<file path="src/rtl/simple_pkg.sv">
// rtl/simple_pkg.sv - shared opcodes, flag indices and memory-control encodings for the SIMPLE pipeline
package simple_pkg;

    localparam logic [3:0] OP_ADD = 4'd0;
    localparam logic [3:0] OP_SUB = 4'd1;
    localparam logic [3:0] OP_AND = 4'd2;
    localparam logic [3:0] OP_OR  = 4'd3;
    localparam logic [3:0] OP_XOR = 4'd4;
    localparam logic [3:0] OP_CMP = 4'd5;
    localparam logic [3:0] OP_MOV = 4'd6;
    localparam logic [3:0] OP_NOP_A = 4'd7;
    localparam logic [3:0] OP_SLL = 4'd8;
    localparam logic [3:0] OP_SLR = 4'd9;
    localparam logic [3:0] OP_SRL = 4'd10;
    localparam logic [3:0] OP_SRA = 4'd11;
    localparam logic [3:0] OP_IN  = 4'd12;
    localparam logic [3:0] OP_OUT = 4'd13;
    localparam logic [3:0] OP_NOP_B = 4'd14;
    localparam logic [3:0] OP_HLT = 4'd15;

    localparam int FLAG_S = 3;
    localparam int FLAG_Z = 2;
    localparam int FLAG_C = 1;
    localparam int FLAG_V = 0;

    localparam logic [1:0] MEM_NONE  = 2'b00;
    localparam logic [1:0] MEM_LOAD  = 2'b01;
    localparam logic [1:0] MEM_STORE = 2'b10;

    // Shifter kind matches opcode[1:0] of the shift group
    localparam logic [1:0] SH_SLL = 2'd0;
    localparam logic [1:0] SH_SLR = 2'd1;
    localparam logic [1:0] SH_SRL = 2'd2;
    localparam logic [1:0] SH_SRA = 2'd3;

endpackage

</file>
<file path="src/rtl/simple_shifter.sv">
// rtl/simple_shifter.sv - combinational 16-bit shift/rotate unit with last-bit-out carry
module simple_shifter
    import simple_pkg::*;
(
    input  logic [15:0] value,
    input  logic [3:0]  shamt,
    input  logic [1:0]  kind,
    output logic [15:0] result,
    output logic        carry
);

    // Each widened form keeps the last bit shifted out in its extra position
    logic [16:0] sll_w;
    logic [31:0] rot_w;
    logic [16:0] srl_w;
    logic [16:0] sra_w;

    assign sll_w = {1'b0, value} << shamt;
    assign rot_w = {value, value} << shamt;
    assign srl_w = {value, 1'b0} >> shamt;
    assign sra_w = $signed({value, 1'b0}) >>> shamt;

    always_comb begin
        result = value;
        carry  = 1'b0;
        case (kind)
            SH_SLL: begin
                result = sll_w[15:0];
                carry  = sll_w[16];
            end
            SH_SLR: begin
                result = rot_w[31:16];
                carry  = (shamt != 4'd0) && rot_w[16];
            end
            SH_SRL: begin
                result = srl_w[16:1];
                carry  = srl_w[0];
            end
            default: begin
                result = sra_w[16:1];
                carry  = sra_w[0];
            end
        endcase
    end

endmodule

</file>
<file path="src/rtl/simple_execute_stage.sv">
// rtl/simple_execute_stage.sv - SIMPLE pipeline execute stage: ALU, shifter, flags, IN/OUT/HLT
module simple_execute_stage
    import simple_pkg::*;
#(
    parameter int         WIDTH       = 16,
    parameter logic [3:0] HALT_OPCODE = 4'hF
) (
    input  logic             clockp3,
    input  logic             reset,
    input  logic             in_valid,
    input  logic             flush,
    input  logic [WIDTH-1:0] alu1,
    input  logic [WIDTH-1:0] alu2,
    input  logic [3:0]       opcode,
    input  logic [3:0]       shamt,
    input  logic             writereg_in,
    input  logic [1:0]       memwrite_in,
    input  logic [2:0]       regaddress_in,
    input  logic [WIDTH-1:0] address_in,
    input  logic [WIDTH-1:0] storedata_in,
    input  logic [WIDTH-1:0] inport,
    output logic [WIDTH-1:0] result,
    output logic [3:0]       flags,
    output logic             valid_out,
    output logic             writereg,
    output logic [1:0]       memwrite,
    output logic [2:0]       regaddress,
    output logic [WIDTH-1:0] address,
    output logic [WIDTH-1:0] storedata,
    output logic [WIDTH-1:0] outport,
    output logic             halted
);

    typedef enum logic {RUN, HALTED} state_t;
    state_t state;

    logic [15:0] sh_result;
    logic        sh_carry;
    logic [16:0] sum;
    logic [16:0] diff;
    logic [15:0] alu_res;
    logic        res_we;
    logic        flag_we;
    logic        wr_next;
    logic        c_bit;
    logic        v_bit;
    logic [3:0]  flag_next;

    simple_shifter u_shifter (
        .value  (alu1),
        .shamt  (shamt),
        .kind   (opcode[1:0]),
        .result (sh_result),
        .carry  (sh_carry)
    );

    // Subtract borrow lands in diff[16], so C reads directly as "alu1 < alu2 unsigned"
    assign sum  = {1'b0, alu1} + {1'b0, alu2};
    assign diff = {1'b0, alu1} - {1'b0, alu2};

    always_comb begin
        alu_res   = result;
        res_we    = 1'b0;
        flag_we   = 1'b0;
        wr_next   = writereg_in;
        c_bit     = 1'b0;
        v_bit     = 1'b0;
        case (opcode)
            OP_ADD: begin
                alu_res = sum[15:0];
                c_bit   = sum[16];
                v_bit   = (alu1[15] == alu2[15]) && (sum[15] != alu1[15]);
                res_we  = 1'b1;
                flag_we = 1'b1;
            end
            OP_SUB, OP_CMP: begin
                alu_res = diff[15:0];
                c_bit   = diff[16];
                v_bit   = (alu1[15] != alu2[15]) && (diff[15] != alu1[15]);
                res_we  = (opcode == OP_SUB);
                flag_we = 1'b1;
                if (opcode == OP_CMP) wr_next = 1'b0;
            end
            OP_AND: begin alu_res = alu1 & alu2; res_we = 1'b1; flag_we = 1'b1; end
            OP_OR:  begin alu_res = alu1 | alu2; res_we = 1'b1; flag_we = 1'b1; end
            OP_XOR: begin alu_res = alu1 ^ alu2; res_we = 1'b1; flag_we = 1'b1; end
            OP_MOV: begin alu_res = alu2;        res_we = 1'b1; flag_we = 1'b1; end
            OP_SLL, OP_SLR, OP_SRL, OP_SRA: begin
                alu_res = sh_result;
                c_bit   = sh_carry;
                res_we  = 1'b1;
                flag_we = 1'b1;
            end
            OP_IN:  begin alu_res = inport; res_we = 1'b1; end
            OP_OUT: wr_next = 1'b0;
            default: ;
        endcase
        flag_next = flags;
        if (flag_we) begin
            flag_next[FLAG_S] = alu_res[15];
            flag_next[FLAG_Z] = (alu_res == 16'd0);
            flag_next[FLAG_C] = c_bit;
            flag_next[FLAG_V] = v_bit;
        end
    end

    always_ff @(posedge clockp3) begin
        if (reset) begin
            state      <= RUN;
            result     <= '0;
            flags      <= 4'b0000;
            valid_out  <= 1'b0;
            writereg   <= 1'b0;
            memwrite   <= MEM_NONE;
            regaddress <= '0;
            address    <= '0;
            storedata  <= '0;
            outport    <= '0;
            halted     <= 1'b0;
        end else begin
            valid_out <= 1'b0;
            writereg  <= 1'b0;
            memwrite  <= MEM_NONE;
            case (state)
                RUN: begin
                    if (in_valid && !flush) begin
                        regaddress <= regaddress_in;
                        address    <= address_in;
                        storedata  <= storedata_in;
                        if (opcode == HALT_OPCODE) begin
                            state  <= HALTED;
                            halted <= 1'b1;
                        end else begin
                            valid_out <= 1'b1;
                            writereg  <= wr_next;
                            memwrite  <= memwrite_in;
                            flags     <= flag_next;
                            if (res_we) result <= alu_res;
                            if (opcode == OP_OUT) outport <= alu1;
                        end
                    end
                end
                default: ;
            endcase
        end
    end

endmodule

</file>
<file path="config.mk">
export PLATFORM = asap7
export DESIGN_NAME = simple_execute_stage
export DESIGN_NICKNAME = d
export VERILOG_FILES = /design/src/rtl/simple_pkg.sv /design/src/rtl/simple_shifter.sv /design/src/rtl/simple_execute_stage.sv
export SDC_FILE = /design/constraint.sdc
export NUM_CORES = 1
export LEC_CHECK = 0
export BUFFER_PORTS_ARGS = -buffer_cell BUFx2_ASAP7_75t_R
export CAP_MARGIN = 20
export CORE_MARGIN = 1
export CORE_UTILIZATION = 55
export CORNER = BC
export CTS_CLUSTER_SIZE = 24
export DETAILED_ROUTE_END_ITERATION = 7
export PLACE_DENSITY = 0.8
export SYNTH_ARGS = -nofsm -noshare
export SYNTH_HDL_FRONTEND = slang
export SYNTH_SLANG_ARGS = --single-unit
</file>
<file path="constraint.sdc">
# times in ps, capacitances in fF
create_clock -name clockp3 -period 470 [get_ports clockp3]
set_clock_uncertainty 5 [all_clocks]
set_input_delay 70.5 -clock clockp3 [delete_from_list [all_inputs] [get_ports clockp3]]
set_output_delay 70.5 -clock clockp3 [all_outputs]
set_load 1 [all_outputs]
</file>
==> metrics.md, run 1 <==
| Metric | Value |
|---|---|
| Top FF cell, synth | `DFFHQNx1` |
| Cts hold-fix bufs | `0` |
| Library cells used by synthesis | `47` |
| Ports | `174` |
| Switch share | `0.367` |
| Utilization after layout | `0.616` |
| Post-route cell area | `138 um2` |
| CP Launch Type | `input port` |
| Vias | `11700` |
| Die area | `292 um2` |
| Routed length per instance | `2.67 um` |
| Max-slew headroom | `0.623` |
| CTS tree | `built` |
| Largest net degree at the start of global routing | `53` |
| Clock Latency Late Sink | `51 ps` |
| Final ANT Viol Nets | `0` |
| Die width | `17.1 um` |
| TritonCTS Sinks | `77` |
| CTS clock-pin slew for the worst setup and hold paths | `21 ps` |
| Max-cap violations | `0` |
| Post-CTS resize count | `0` |
| Diodes inserted | `0` |
| Setup-failing EPs final | `0` |
| Area share of the largest cell type after synthesis | `0.179` |
| Dpl hpwl | `2760 um` |
| Critical path arrival | `440 ps` |
| Mapped Area | `125 um2` |
| Clock power frac | `0.235` |
| Number of global-route vias before repair | `10200` |
| Final Non-Filler Cells | `1341` |
| Core Box Area | `224 um2` |
| R2R cell count | `8` |
| Max-slew violations | `0` |
| Pre-antenna DRT Iters | `5` |
| Largest area contributor in the netlist | `DFFHQNx1` |
| Post-DR vias/cell | `8.69` |
| Pwr per Cell Area | `6130 nW/um2` |
| Overflow after GRT | `0` |
| Setup TNS Final | `0 ps` |
| Worst slew pin tran | `121 ps` |
| Gr usage total | `0.144` |
| Most frequent cells in the layout | `BUFx2 (173), OA211x2 (153), INVx1 (132)` |
| Max IR drop VDD | `0.00313 V` |
| Synth Warn # | `1` |
| GPL Wtd Cong | `0.622` |
| Logic gate share of total power | `0.449` |
| Seq/Total Area, Yosys | `0.179` |
| Std-Cell Rows | `55` |
| Synth-to-Final Area Change | `10.0%` |
| Final hold violations | `0` |
| # port buffers | `173` |
| Layout cell share with drive strength beyond 1 | `0.499` |
| Post-synthesis net count | `1221` |
| Die height | `17.1 um` |
| Drc violations | `0` |
| WS Path Type | `in2reg` |
| FF-to-FF End | `flags[2]$_SDFFE_PP0P_` |
| H-tree depth | `3` |
| Final period util | `0.861` |
| Starting Density | `0.560` |
| R2r startpoint | `state$_SDFF_PP0_` |
| P_int | `0.000536 W` |
| Outcome | `complete, no violations` |
| Clock buffer depth | `2` |
| Mapped Avg Cell Area | `0.112 um2` |
| End of the critical path | `flags[2]$_SDFFE_PP0P_` |
| Final net count | `1328` |
| Yosys reg bits | `77` |
| CP required | `506 ps` |
| Sw power | `0.000310 W` |
| Async set-reset flop share out of synthesis | `0` |
| Register share of total power | `0.316` |
| CP max FO | `3` |
| Fmax | `2470 MHz` |
| Leak | `89.6 nW` |
| Most common cell after layout, fill and taps aside | `BUFx2` |
| Final min period | `404 ps` |
| CTS Root Cell | `BUFx4` |
| Post-CTS Setup Repair Bufs | `0` |
| Worst R2R Setup Slack | `215 ps` |
| Cts bufs inserted | `9` |
| HP Class | `in2reg` |
| Final WL | `3580 um` |
| Post-Place Cells | `1325` |
| First-pass GRT wire length | `5320 um` |
| RSZ-0062 raised after global routing | `no` |
| Initial drt markers | `357` |
| CP Capture Type | `flip-flop` |
| Syn Inst Count | `1119` |
| Synth area leaders | `DFFHQNx1 (18%), OA211x2 (14%), NAND2x1 (6.4%)` |
| Critical path origin | `alu1[0]` |
| Post-DP Area | `135 um2` |
[layout make-up]
cell class | count | area, um2
repair buffers | 198 | 15.0
flip-flops and latches | 77 | 22.5
clock inverters | 6 | 1.30
clock buffers | 10 | 1.36
well taps | 110 | 3.21
inverters | 133 | 5.83
multi-input cells | 807 | 88.8
fillers | 1260 | 85.8
[worst max-delay path, cell delays in order]
cell,delay (ps)
BUFx2,12
AND2x2,16
FAx1,21
INVx1,14
FAx1,19
INVx1,15
MAJx2,23
AO221x1,26
AO31x2,19
AO21x1,19
AO21x1,26
FAx1,31
INVx1,9
AO221x1,23
NOR2x1,8
OA21x2,17
OAI22x1,11
AOI221x1,12
AND5x1,31
OA21x2,16
[cells by family (layout without fill, tap and decap cells)]
family	count (synthesis)	after routing	share of synthesized area
AOI/OAI and AO/OA	433	433	0.414
DFF	77	77	0.179
buffers and inverters	235	347	0.113
adders and majority gates	17	17	0.0201
xor gates and xnor gates	33	33	0.0423
and+or+nand+nor	324	324	0.231
[synthesized netlist by cell type, types with 24 or more instances]
master    number
AND2x2        39
AND3x1        33
AO21x1        67
BUFx2         81
DFFHQNx1      77
INVx1        132
NAND2x1       92
NOR2x1        35
OA211x2      153
OA21x2        74
OR2x2         55
OR3x1         45
XNOR2x2       24
[power by group through the flow]
stage               clock, W  combinational (W)  sequential [W]
floorplan                  0           0.000313        0.000276
global placement           0           0.000371        0.000277
detailed placement         0           0.000373        0.000277
CTS                 0.000199           0.000374        0.000267
global route        0.000207           0.000390        0.000268
finish              0.000199           0.000380        0.000267
[per-layer routing]
| metal | wire (um) | GRT usage | share of wire |
|---|---|---|---|
| M2 | 1120 | 0.326 | 0.31 |
| M3 | 1690 | 0.289 | 0.47 |
| M4 | 627 | 0.0494 | 0.18 |
| M5 | 145 | 0.0372 | 0.040 |
| M6 | 2 | 0 | 0.00056 |
| M7 | 0 | 0 | 0 |
[per-stage QoR]
step	hold slack [ps]	total power, W	worst slack (ps)
2_1_floorplan	30.0	0.000589	13.4
3_3_place_gp	31.2	0.000647	17.0
3_5_place_dp	31.4	0.000650	11.6
4_1_cts	23.9	0.000841	69.0
5_1_grt	23.4	0.000865	58.1
6_report	25.4	0.000846	65.5
[sequential cells by signal, indices dropped and copies added, names as in the netlist]
name and flops:
outport 16, valid_out 1, regaddress 3, memwrite 2, writereg 1, state 1, flags 4, halted 1
result 16, storedata 16, address 16
[worst min path at each step]
stage                      from                      to  slack [ps]  depth (start not counted)
6_report                  reset        state$_SDFF_PP0_          25                          2
5_1_grt          memwrite_in[1]  memwrite[1]$_SDFF_PP0_          23                          2
4_1_cts                   reset        state$_SDFF_PP0_          24                          2
3_5_place_dp   state$_SDFF_PP0_        state$_SDFF_PP0_          31                          1
3_3_place_gp   state$_SDFF_PP0_        state$_SDFF_PP0_          31                          1
2_1_floorplan  state$_SDFF_PP0_        state$_SDFF_PP0_          30                          1
(Power assumes the default switching activity.)
==> run 2: changes to the inputs <==
CORE_UTILIZATION = 58   (was 55)
PLACE_DENSITY = 0.83   (was 0.8)
==> metrics.md, run 2 (synthesized netlist as in run 1, its figures left out) <==
| Metric | Value |
|---|---|
| Critical path origin | `alu2[0]` |
| CTS clock-pin slew for the worst setup and hold paths | `21 ps (about the same)` |
| Most common cell after layout, fill and taps aside | `BUFx2` |
| Final min period | `407 ps (+2.47 ps)` |
| Final period util | `0.866 (+0.00526)` |
| Initial drt markers | `400 (+12%)` |
| Final hold violations | `0 (unchanged)` |
| Post-CTS Setup Repair Bufs | `0 (unchanged)` |
| Core Box Area | `213 um2 (-4.6%)` |
| CP Launch Type | `input port` |
| CP max FO | `5 (+2)` |
| CTS tree | `built` |
| GPL Wtd Cong | `0.621 (-0.16%)` |
| Dpl hpwl | `2740 um (-0.96%)` |
| Die height | `16.7 um (-2.3%)` |
| Ports | `174 (unchanged)` |
| Hold Crit Depth | `2 (unchanged)` |
| Most frequent cells in the layout | `BUFx2 (173), OA211x2 (153), INVx1 (132)` |
| Final WL | `3520 um (-1.7%)` |
| FILL cells | `1180 (-6.3%)` |
| Final net count | `1324 (-0.30%)` |
| Vias | `11500 (-1.0%)` |
| R2R cell count | `6 (-2)` |
| TritonCTS Sinks | `77 (unchanged)` |
| Pwr Total | `0.000843 W (-0.36%)` |
| Master of the slowest instance on the critical path | `FAx1` |
| Post-DR vias/cell | `8.64 (-0.59%)` |
| Worst slew pin tran | `120 ps (-1.08 ps)` |
| Max-cap violations | `0 (unchanged)` |
| Clock Latency Late Sink | `51 ps (about the same)` |
| Post-CTS resize count | `0 (unchanged)` |
| First-pass GRT wire length | `5260 um (-1.1%)` |
| Post-DP Area | `135 um2 (-0.26%)` |
| Die area | `279 um2 (-4.6%)` |
| Gr usage total | `0.146 (+0.00195)` |
| Fmax | `2460 MHz (-0.61%)` |
| Cts hold-fix bufs | `0 (unchanged)` |
| Worst path cell trace | `BUFx2 -> AND2x2 -> FAx1 -> INVx1 -> FAx1 -> INVx1 -> MAJx2 -> AO221x1 -> AO31x2 -> AO21x1 -> AO21x1 -> FAx1 -> INVx1 -> AO221x1 -> NOR2x1 -> OA21x2 -> OAI22x1 -> AOI221x1 -> AND5x1 -> OA21x2` |
| Max IR drop VDD | `0.00253 V (-19%)` |
| Multi-input logic area | `88.8 um2 (unchanged)` |
| Leak | `89.3 nW (-0.27%)` |
| Cts bufs inserted | `9 (unchanged)` |
| Critical path arrival | `444 ps (+4 ps)` |
| Synth-to-Final Area Change | `9.88%` |
| Outcome | `complete, no violations` |
| Std-Cell Rows | `54 (-1.8%)` |
| Pwr per Cell Area | `6120 nW/um2 (-0.24%)` |
| CTS Root Cell | `BUFx4` |
| Sequential cell area | `22.5 um2 (unchanged)` |
| Max-slew violations | `0 (unchanged)` |
| Starting Density | `0.587 (+0.0272)` |
| Setup-failing EPs final | `0 (unchanged)` |
| Hold Startpoint | `reset` |
| RSZ-0062 raised after global routing | `no` |
| CP required | `507 ps (+2 ps)` |
| Post-route cell area | `138 um2 (-0.12%)` |
| HP Class | `in2reg` |
| CP Capture Type | `flip-flop` |
| Diodes inserted | `0 (unchanged)` |
| Final ANT Viol Nets | `0 (unchanged)` |
| Overflow after GRT | `0 (unchanged)` |
| R2r startpoint | `state$_SDFF_PP0_` |
| Routed length per instance | `2.64 um (-1.2%)` |
| Clock buffer depth | `2 (unchanged)` |
| Setup TNS Final | `0 ps (unchanged)` |
| Max-slew headroom | `0.626 (+0.00336)` |
| Die width | `16.7 um (-2.3%)` |
| Max stage delay on crit path | `31 ps (about the same)` |
| Number of global-route vias before repair | `9977 (-1.9%)` |
| Hold WS | `25.0 ps (-0.428 ps)` |
| WS Path Type | `in2reg` |
| Drc violations | `0 (unchanged)` |
| Pre-antenna DRT Iters | `4 (-1)` |
| Largest net degree at the start of global routing | `49 (-7.5%)` |
| # port buffers | `173 (unchanged)` |
| Layout cell share with drive strength beyond 1 | `0.497 (-0.00163)` |
| H-tree depth | `3 (unchanged)` |
run 2: power by group:
part | switching, W | internal (W)
clock network | 0.000111 | 0.0000866
registers | 0.00000505 | 0.000262
logic | 0.000192 | 0.000186
run 2: path summary, 6_finish.rpt:
| kind | endpoint | slack [ps] |
|---|---|---|
| min reg2reg | state$_SDFF_PP0_ | 31 |
| max reg2reg | address[5]$_SDFFE_PP0P_ | 216 |
| max | flags[2]$_SDFFE_PP0P_ | 63 |
| min | state$_SDFF_PP0_ | 25 |
run 2: critical path: cells and delay by family:
kind | cells | cell delay (ps)
adders and majority gates | 4 | 91
buffers and inverters | 4 | 52
and+or+nand+nor | 3 | 56
AOI/OAI and AO/OA | 9 | 171
run 2: metrics by stage:
stage	util	std cells	setup slack (ps)
6_report	0.645	1335	63.1
5_1_grt	0.645	1335	54.7
4_1_cts	0.645	1335	67.3
3_5_place_dp	0.632	1319	9.63
3_3_place_gp	0.631	1318	14.2
2_1_floorplan	-	1119	13.4
run 2: layout make-up:
| class | count | area share |
|---|---|---|
| repair buffers | 194 | 0.107 |
| well taps | 108 | 0.0229 |
| flip-flops and latches | 77 | 0.163 |
| clock inverters | 6 | 0.0108 |
| multi-input cells | 807 | 0.645 |
| clock buffers | 10 | 0.00985 |
| inverters | 133 | 0.0423 |
run 2: routing by layer:
metal	wire length, um	GRT usage
M4	573	0.0412
M7	0	0
M6	0	0
M2	1110	0.332
M3	1690	0.296
M5	145	0.0417
==> run 3: changes to the inputs <==
BUFFER_PORTS_ARGS = -buffer_cell BUFx3_ASAP7_75t_R   (was -buffer_cell BUFx2_ASAP7_75t_R)
CORE_MARGIN = unset   (was 1)
==> metrics.md, run 3 (synthesized netlist as in run 1, its figures left out) <==
| Metric | Value |
|---|---|
| Final Non-Filler Cells | `1331 (-0.30%)` |
| Die width | `16.7 um (unchanged)` |
| CP required | `507 ps (about the same)` |
| Final hold violations | `0 (unchanged)` |
| Final WL | `3550 um (+0.94%)` |
| Final period util | `0.857 (-0.00837)` |
| Logic gate share of total power | `0.442 (-0.007)` |
| Sw power | `0.000310 W (+0.55%)` |
| Post-CTS Setup Repair Bufs | `0 (unchanged)` |
| Pwr per Cell Area | `6290 nW/um2 (+2.9%)` |
| Final ANT Viol Nets | `0 (unchanged)` |
| Worst slew pin tran | `118 ps (-1.74 ps)` |
| Clock buffer depth | `2 (unchanged)` |
| Cts hold-fix bufs | `0 (unchanged)` |
| Outcome | `complete, no violations` |
| First-pass GRT wire length | `5290 um (+0.42%)` |
| Worst R2R Setup Slack | `206 ps (-9 ps)` |
| Routed length per instance | `2.67 um (+1.2%)` |
| CP max FO | `5 (unchanged)` |
| CTS clock-pin slew for the worst setup and hold paths | `21 ps (about the same)` |
| Layout cell share with drive strength beyond 1 | `0.496 (-0.00164)` |
| Max IR drop VDD | `0.00374 V (+48%)` |
| HP Class | `in2reg` |
| Fmax | `2480 MHz (+0.98%)` |
| Number of global-route vias before repair | `9958 (-0.19%)` |
| Hold Startpoint | `reset` |
| Pre-antenna DRT Iters | `6 (+2)` |
| Final net count | `1320 (-0.30%)` |
| Register share of total power | `0.303 (-0.014)` |
| Diodes inserted | `0 (unchanged)` |
| WL M2 | `1160 um (+4.7%)` |
| Clock power frac | `0.255 (+0.021)` |
| CTS tree | `built` |
| Clock Latency Late Sink | `50 ps (about the same)` |
| DR WL M4 | `577 um (+0.70%)` |
| RSZ-0062 raised after global routing | `no` |
| Synth-to-Final Area Change | `11.8%` |
| Die height | `16.7 um (unchanged)` |
| Hold Path End | `state$_SDFF_PP0_` |
| Most common cell after layout, fill and taps aside | `BUFx3` |
| Overflow after GRT | `0 (unchanged)` |
| Drc violations | `0 (unchanged)` |
| Pwr Total | `0.000882 W (+4.6%)` |
| Gr usage total | `0.147 (+0.000667)` |
| WS Path Type | `in2reg` |
| M3 wire length | `1680 um (-0.83%)` |
| Final min period | `403 ps (-3.93 ps)` |
| H-tree depth | `3 (unchanged)` |
| Core Box Area | `213 um2 (unchanged)` |
| Post-CTS resize count | `0 (unchanged)` |
| Post-DR vias/cell | `8.71 (+0.83%)` |
| Die area | `279 um2 (unchanged)` |
| Switch share | `0.351 (-0.0143)` |
| Max-slew headroom | `0.632 (+0.00543)` |
| Leak | `93.8 nW (+5.0%)` |
| Max stage delay on crit path | `31 ps (about the same)` |
| Master of the slowest instance on the critical path | `FAx1` |
| Utilization after layout | `0.657 (+0.0111)` |
| Vias | `11600 (+0.53%)` |
| P_int | `0.000572 W (+7.0%)` |
| Most frequent cells in the layout | `BUFx3 (187), OA211x2 (153), INVx1 (132)` |
| Hold Crit Depth | `2 (unchanged)` |
| R2R cell count | `7 (+1)` |
| FF-to-FF End | `outport[6]$_SDFFE_PP0P_` |
| Setup TNS Final | `0 ps (unchanged)` |
| CP Capture Type | `flip-flop` |
| Setup-failing EPs final | `0 (unchanged)` |
| Ports | `174 (unchanged)` |
| CTS Root Cell | `BUFx4` |
| Worst path cell trace | `BUFx3 -> AND2x2 -> FAx1 -> INVx1 -> FAx1 -> INVx1 -> MAJx2 -> AO221x1 -> AO31x2 -> AO21x1 -> AO21x1 -> FAx1 -> INVx1 -> AO221x1 -> NOR2x1 -> OA21x2 -> OAI22x1 -> AOI221x1 -> AND5x1 -> OA21x2` |
| # port buffers | `173 (unchanged)` |
| Cts bufs inserted | `9 (unchanged)` |
| Starting Density | `0.587 (unchanged)` |
| Std-Cell Rows | `54 (unchanged)` |
| Max-slew violations | `0 (unchanged)` |
| Critical path arrival | `440 ps (-4 ps)` |
| GPL Wtd Cong | `0.629 (+1.3%)` |
| Initial drt markers | `415 (+3.8%)` |
| R2r startpoint | `state$_SDFF_PP0_` |
| Max-cap violations | `0 (unchanged)` |
| Largest net degree at the start of global routing | `60 (+22%)` |
| CP Launch Type | `input port` |
| Dpl hpwl | `2700 um (-1.4%)` |
| Hold WS | `21.3 ps (-3.64 ps)` |
| TritonCTS Sinks | `77 (unchanged)` |
| Post-Place Cells | `1314 (-0.38%)` |
==> run 3: area by class of cell <==
cell class / count / area (um2)
Inverter: 133 / 5.83
Sequential cell: 77 / 22.5
Timing Repair Buffer: 190 / 16.9
Fill cell: 1160 / 73.3
Clock inverter: 5 / 1.20
Multi-Input combinational cell: 807 / 88.8
Tap cell: 108 / 3.15
Clock buffer: 11 / 1.79
==> run 3: layer usage <==
metal | global-route usage | vias up | part of all wire
M7 | 0 | - | 0
M6 | 0 | 0 | 0.00028
M5 | 0.0388 | 2 | 0.038
M4 | 0.0484 | 174 | 0.16
M3 | 0.289 | 1216 | 0.47
M2 | 0.339 | 5988 | 0.33
M1 | - | 4215 | -
==> run 3: how the worst max path moves through the flow <==
stage                     startpoint               endpoint  slack (ps)  depth (start not counted)
after global placement       alu2[0]  flags[2]$_SDFFE_PP0P_          18                         20
after floorplan              alu1[0]  flags[2]$_SDFFE_PP0P_          13                         21
after detailed placement     alu2[0]  flags[2]$_SDFFE_PP0P_          12                         20
final                        alu2[0]  flags[2]$_SDFFE_PP0P_          67                         20
after global routing         alu2[0]  flags[2]$_SDFFE_PP0P_          57                         20
after CTS                    alu2[0]  flags[2]$_SDFFE_PP0P_          70                         20
==> run 3: per-stage QoR <==
step	cell area, um2	setup WS (ps)
final	140	67.0
after global routing	140	56.5
after CTS	140	69.9
after detailed placement	137	12.0
after global placement	137	17.7
after floorplan	125	13.4
==> run 3: power groups by stage <==
stage                     registers [W]  clock network [W]  logic [W]
final                          0.000267           0.000225   0.000390
after global routing           0.000268           0.000235   0.000400
after CTS                      0.000267           0.000226   0.000384
after detailed placement       0.000277                  0   0.000383
after global placement         0.000277                  0   0.000381
after floorplan                0.000276                  0   0.000313
==> run 3: worst max-delay path: cells and delay by family <==
kind | cells | cell delay (ps)
AO/OA/AOI/OAI | 9 | 168
adder cells (fa/ha/maj) | 4 | 94
AND/OR/NAND/NOR | 3 | 55
buffers and inverters | 4 | 50
